**src/rtl/m216a_dsm_pkg.sv**
```systemverilog
// m216a_dsm_pkg
//   Definitions shared by the MASH 1-1-1 decimator and M216A_TopModule.
//   DSM_OUT_W      : width of one modulator output sample
//   FRAC_W         : width of the fractional part of the decimated mean
//   LOG2_N_DEFAULT : default log2 of the averaging window length
//   dec_state_t    : decimator control FSM states (WARMUP, RUN)
package m216a_dsm_pkg;

  localparam int unsigned DSM_OUT_W      = 4;
  localparam int unsigned FRAC_W         = 16;
  localparam int unsigned LOG2_N_DEFAULT = 16;

  typedef enum logic {
    WARMUP = 1'b0,
    RUN    = 1'b1
  } dec_state_t;

endpackage : m216a_dsm_pkg

```
**src/rtl/m216a_dec_window_cnt.sv**
```systemverilog
// m216a_dec_window_cnt
//   Counts accepted samples of one averaging window (0..2^LOG2_N-1).
//   Parameters:
//     LOG2_N : log2 of the window length
//   Ports:
//     clk  : clock, rising edge
//     rst  : synchronous active-high reset, counter to 0
//     clr  : synchronous window restart, counter to 0 (wins over inc)
//     inc  : one sample accepted this cycle
//     last : high when the sample accepted this cycle completes the window
module m216a_dec_window_cnt
  import m216a_dsm_pkg::*;
#(
  parameter int unsigned LOG2_N = LOG2_N_DEFAULT
) (
  input  logic clk,
  input  logic rst,
  input  logic clr,
  input  logic inc,
  output logic last
);

  logic [LOG2_N-1:0] count;

  // The counter wraps from N-1 to 0 by natural overflow, so the next window
  // starts on the very next accepted sample.
  always_ff @(posedge clk) begin
    if (rst || clr) begin
      count <= '0;
    end else if (inc) begin
      count <= count + 1'b1;
    end
  end

  assign last = inc && (count == '1);

endmodule : m216a_dec_window_cnt

```
**src/rtl/m216a_dsm_decimator.sv**
```systemverilog
// m216a_dsm_decimator
//   Boxcar decimator for a MASH 1-1-1 modulator output: averages N = 2^LOG2_N
//   accepted samples and presents the mean as integer + 16-bit fraction.
//   Parameters:
//     LOG2_N    : log2 of the window length, legal 4..16
//   Ports:
//     clk       : clock, rising edge
//     rst       : synchronous active-high reset (priority over clr/din_valid)
//     din       : 4-bit unsigned modulator sample
//     din_valid : din accepted this cycle
//     clr       : synchronous window restart, discards any sample this cycle
//     avg_i     : integer part of the window mean
//     avg_f     : fractional part of the window mean, units of 1/65536
//     avg_valid : one-cycle pulse marking new avg_i/avg_f
//   Build option:
//     M216A_DEC_WARMUP_EN : when defined, the first completed window after
//                           reset is discarded to flush modulator pipeline fill
module m216a_dsm_decimator
  import m216a_dsm_pkg::*;
#(
  parameter int unsigned LOG2_N = LOG2_N_DEFAULT
) (
  input  logic                 clk,
  input  logic                 rst,
  input  logic [DSM_OUT_W-1:0] din,
  input  logic                 din_valid,
  input  logic                 clr,
  output logic [DSM_OUT_W-1:0] avg_i,
  output logic [FRAC_W-1:0]    avg_f,
  output logic                 avg_valid
);

  localparam int unsigned SUM_W = DSM_OUT_W + LOG2_N;

  dec_state_t       state;
  logic [SUM_W-1:0] sum;
  logic [SUM_W-1:0] sum_acc;
  logic [FRAC_W-1:0] frac_aligned;
  logic             accept;
  logic             last;
  logic             publish;

  // clr drops the sample presented with it, so it never reaches the counter.
  assign accept = din_valid && !clr;

  m216a_dec_window_cnt #(
    .LOG2_N (LOG2_N)
  ) u_window_cnt (
    .clk  (clk),
    .rst  (rst),
    .clr  (clr),
    .inc  (accept),
    .last (last)
  );

  // Sum including the current sample; 15*N < 16*N so SUM_W never overflows.
  assign sum_acc = sum + SUM_W'(din);

  // Left-align the LOG2_N fraction bits into FRAC_W with zero fill.
  always_comb begin
    frac_aligned = '0;
    frac_aligned = FRAC_W'(sum_acc[LOG2_N-1:0]) << (FRAC_W - LOG2_N);
  end

`ifdef M216A_DEC_WARMUP_EN
  assign publish = (state == RUN);
`else
  assign publish = (state == RUN) || (state == WARMUP);
`endif

  always_ff @(posedge clk) begin
    if (rst) begin
      sum       <= '0;
      avg_i     <= '0;
      avg_f     <= '0;
      avg_valid <= 1'b0;
      state     <= WARMUP;
    end else begin
      avg_valid <= 1'b0;
      if (clr) begin
        sum <= '0;
      end else if (din_valid) begin
        if (last) begin
          sum   <= '0;
          state <= RUN;
          if (publish) begin
            avg_i     <= sum_acc[SUM_W-1:LOG2_N];
            avg_f     <= frac_aligned;
            avg_valid <= 1'b1;
          end
        end else begin
          sum <= sum_acc;
        end
      end
    end
  end

endmodule : m216a_dsm_decimator

```
**config.mk**
```make
export PLATFORM = ihp-sg13g2
export DESIGN_NAME = m216a_dsm_decimator
export DESIGN_NICKNAME = d
export VERILOG_FILES = /design/src/rtl/m216a_dsm_pkg.sv /design/src/rtl/m216a_dec_window_cnt.sv /design/src/rtl/m216a_dsm_decimator.sv
export SDC_FILE = /design/constraint.sdc
export NUM_CORES = 1
export LEC_CHECK = 0
export ABC_AREA = 0
export ABC_CLOCK_PERIOD_IN_PS = 2000
export BUFFER_PORTS_ARGS = -buffer_cell sg13g2_buf_4
export CAP_MARGIN = 40
export CORE_MARGIN = 24
export CORE_UTILIZATION = 55
export CTS_CLUSTER_DIAMETER = 200
export DETAILED_ROUTE_END_ITERATION = 16
export PLACE_DENSITY = 0.76
export SLEW_MARGIN = 15
export SYNTH_ARGS = -nofsm -noshare
export SYNTH_HDL_FRONTEND = slang
export SYNTH_SLANG_ARGS = --single-unit
export TNS_END_PERCENT = 1
```
**constraint.sdc**
```tcl
create_clock -name clk -period 2 [get_ports clk]
set_input_delay 0.4 -clock clk [delete_from_list [all_inputs] [get_ports clk]]
set_output_delay 0.4 -clock clk [all_outputs]
set_load 0.03 [all_outputs]
```
==> impl_metrics.tcl <==
set metrics [dict create \
    outcome "complete, but fails checks" \
    failed_checks "max-fanout violations" \
    wl_per_cell_um 21.8 \
    cts_hold_buf 0 \
    reg2reg_depth 6 \
    drt-pass1-iter-count 4 \
    synth_area_leaders "dfrbpq_1, nor2_1, nor3_1, a21oi_1, nand2_1" \
    wl_mm 10.8 \
    clock_skew_ps 3.50 \
    cp_slowest_cell "a221oi_1" \
    cts_setup_buffers 0 \
    grt_pass1_wl_mm 17.9 \
    syn_to_final_growth_pct 20.3 \
    synth_seq_cells 57 \
    hold_ws_ps 284 \
    synth_area_leader_cell "dfrbpq_1" \
    syn_avg_cell_area_um2 15.5 \
    max_stage_delay_ps 400 \
    drc_errors 0 \
    clk_latency_ps 330 \
    final_cell_mix "nor2_1, dfrbpq_1, tiehi" \
    hold_violations 0 \
    cts_resized 0 \
    wl_metal3_mm 4.62 \
    start_kind "flop" \
    r2r_setup_slack_ps 330 \
    drive_gt1_frac 0.109 \
    initial_core_util 0.583 \
    nets 499 \
    clk_path_buf_depth 2 \
    path_cells "o21ai_1 > a221oi_1 > nor2_1 > nor3_1 > nand4_1 > nand3_1" \
    finalSetupTns_ps 0 \
    synth_warnings 1 \
    end_kind "flop" \
    netlist_instances 383 \
    drv_fanout 1 \
    cts_made_buffers 17 \
    tightest_slew_ps 449 \
    core_um2 10200 \
    report.final.slew_viol_count 0 \
    cap_violations 0 \
    finalCritPeriodShare 0.834 \
    crit_type "flop to flop" \
    cts_tree "built" \
    power.leakage_nw 218 \
    ant_nets 0 \
    worstPathArrival_ps 1870 \
    grt_pass1_vias 2929 \
    gp_congestion 0.490 \
    rows 26 \
    dp_hpwl_mm 8.27 \
    htreeDepth 4 \
    endpoint "sum[17]" \
    crit_path_start "sum[2]" \
    critical_path.max_fanout 8 \
    io_buffers 28 \
    die_h_um 152 \
    vias 2881 \
    vias_per_cell 5.81 \
    grt_util_all_layers 0.0670 \
    die_area_um2 23100 \
    hp-class "primary input to flop" \
    die_width_um 152 \
    wl_metal2_mm 5.81 \
    setup_viol 0 \
    required_ps 2200 \
    taps 0 \
    clk_pin_slew_ps 30 \
    io_pins 29 \
    grt-ovfl-total 0 \
    first_iter_violations 205 \
    post-route-min-period_ps 1670 \
    synth_top_area_frac 0.470 \
    clock-root-buffer "buf_4" \
    synth_area_um2 5940 \
    ys_types 33 \
    peakVddDrop_mv 7.48 \
    maxSlewHeadroom 0.821 \
    synth-seq-area-share 0.470 \
    grt_setup_unrepaired "no" \
    n_antenna_cell 0 \
    fin_total_pwr_mw 2.57 \
    rr_startpoint "sum[2]" \
    fmax_ghz 0.599 \
    grt_max_degree 17 \
    synthFlopType "dfrbpq_1" \
    dr_wl_metal4_um 357 \
    power.density_nw_per_um2 360 \
    setup_slack_ps 332 \
    place_ws_ps 165 \
    clock_sinks 57 \
    antenna_found_initial 0 \
    r2r_end "sum[17]" \
]
-- layer usage --
metal / global-route usage / part of all wire / vias to the layer above
Metal2: 0.170 / 0.54 / 1280
Metal1: - / - / 1537
Metal3: 0.105 / 0.43 / 61
Metal5: 0 / 0.00074 / -
Metal4: 0.000580 / 0.033 / 3
-- worst min path at each step --
| stage | startpoint | end | slack (ps) | cells past startpoint |
|---|---|---|---|---|
| 6_report | din_valid | u_window_cnt.count[0] | 280 | 3 |
| 5_1_grt | din_valid | u_window_cnt.count[0] | 270 | 3 |
| 3_3_place_gp | avg_f[1] | avg_f[1] | 300 | 2 |
| 3_5_place_dp | avg_f[1] | avg_f[1] | 300 | 2 |
| 2_1_floorplan | u_window_cnt.count[0] | u_window_cnt.count[0] | 290 | 2 |
| 4_1_cts | din_valid | u_window_cnt.count[0] | 270 | 3 |
-- synth_stat cells, types with 4 or more instances --
cell / instances
nor2b_1: 4
and3_1: 7
nor4_1: 5
inv_1: 13
and4_1: 7
a21o_1: 6
and2_1: 15
nand3_1: 16
buf_1: 17
nand2_1: 29
o21ai_1: 19
xnor2_1: 10
nor2_1: 57
nor3_2: 7
a22oi_1: 8
or3_1: 5
nor3_1: 30
nand4_1: 13
buf_2: 6
a21oi_1: 24
xor2_1: 12
dfrbpq_1: 57
-- power by group --
part	internal (mW)	switching, mW
clock network	0.611	0.336
registers	1.55	0.00336
logic	0.0229	0.0536
-- cell families after synthesis --
logic type,after synthesis,share of synthesized area
buffers and inverters,39,0.0559
AO/OA/AOI/OAI,58,0.0955
flip-flops,57,0.470
multiplexers,2,0.00611
XOR/XNOR,22,0.0537
other,1,0.00122
AND/OR/NAND/NOR,204,0.318
-- area by class of cell --
type / count / area (um^2)
fillers: 522 / 3040
multi-input cells: 286 / 2810
flip-flops and latches: 57 / 2790
repair buffers: 59 / 633
tie cells: 57 / 414
clock buffers: 17 / 392
inverters: 13 / 70.8
clock inverters: 7 / 38.1
-- critical path, delay by kind of cell (launching register included) --
kind	cells	cell delay, ps
AND/OR/NAND/NOR	4	790
AO/OA/AOI/OAI	2	510
flip-flops	1	260
-- per-stage QoR --
| stage | instances | utilization | area (um^2) |
|---|---|---|---|
| 6_report | 496 | 0.702 | 7150 |
| 3_5_place_dp | 472 | 0.660 | 6720 |
| 5_1_grt | 496 | 0.702 | 7150 |
| 4_1_cts | 496 | 0.702 | 7150 |
| 2_1_floorplan | 439 | - | 6350 |
| 3_3_place_gp | 472 | 0.660 | 6720 |
-- registers in the layout (all words and copies together) (netlist names) --
| register | count |
|---|---|
| avg_i | 4 |
| u_window_cnt.count | 16 |
| avg_f | 16 |
| avg_valid | 1 |
| sum | 20 |
(Power assumes the default switching activity.)
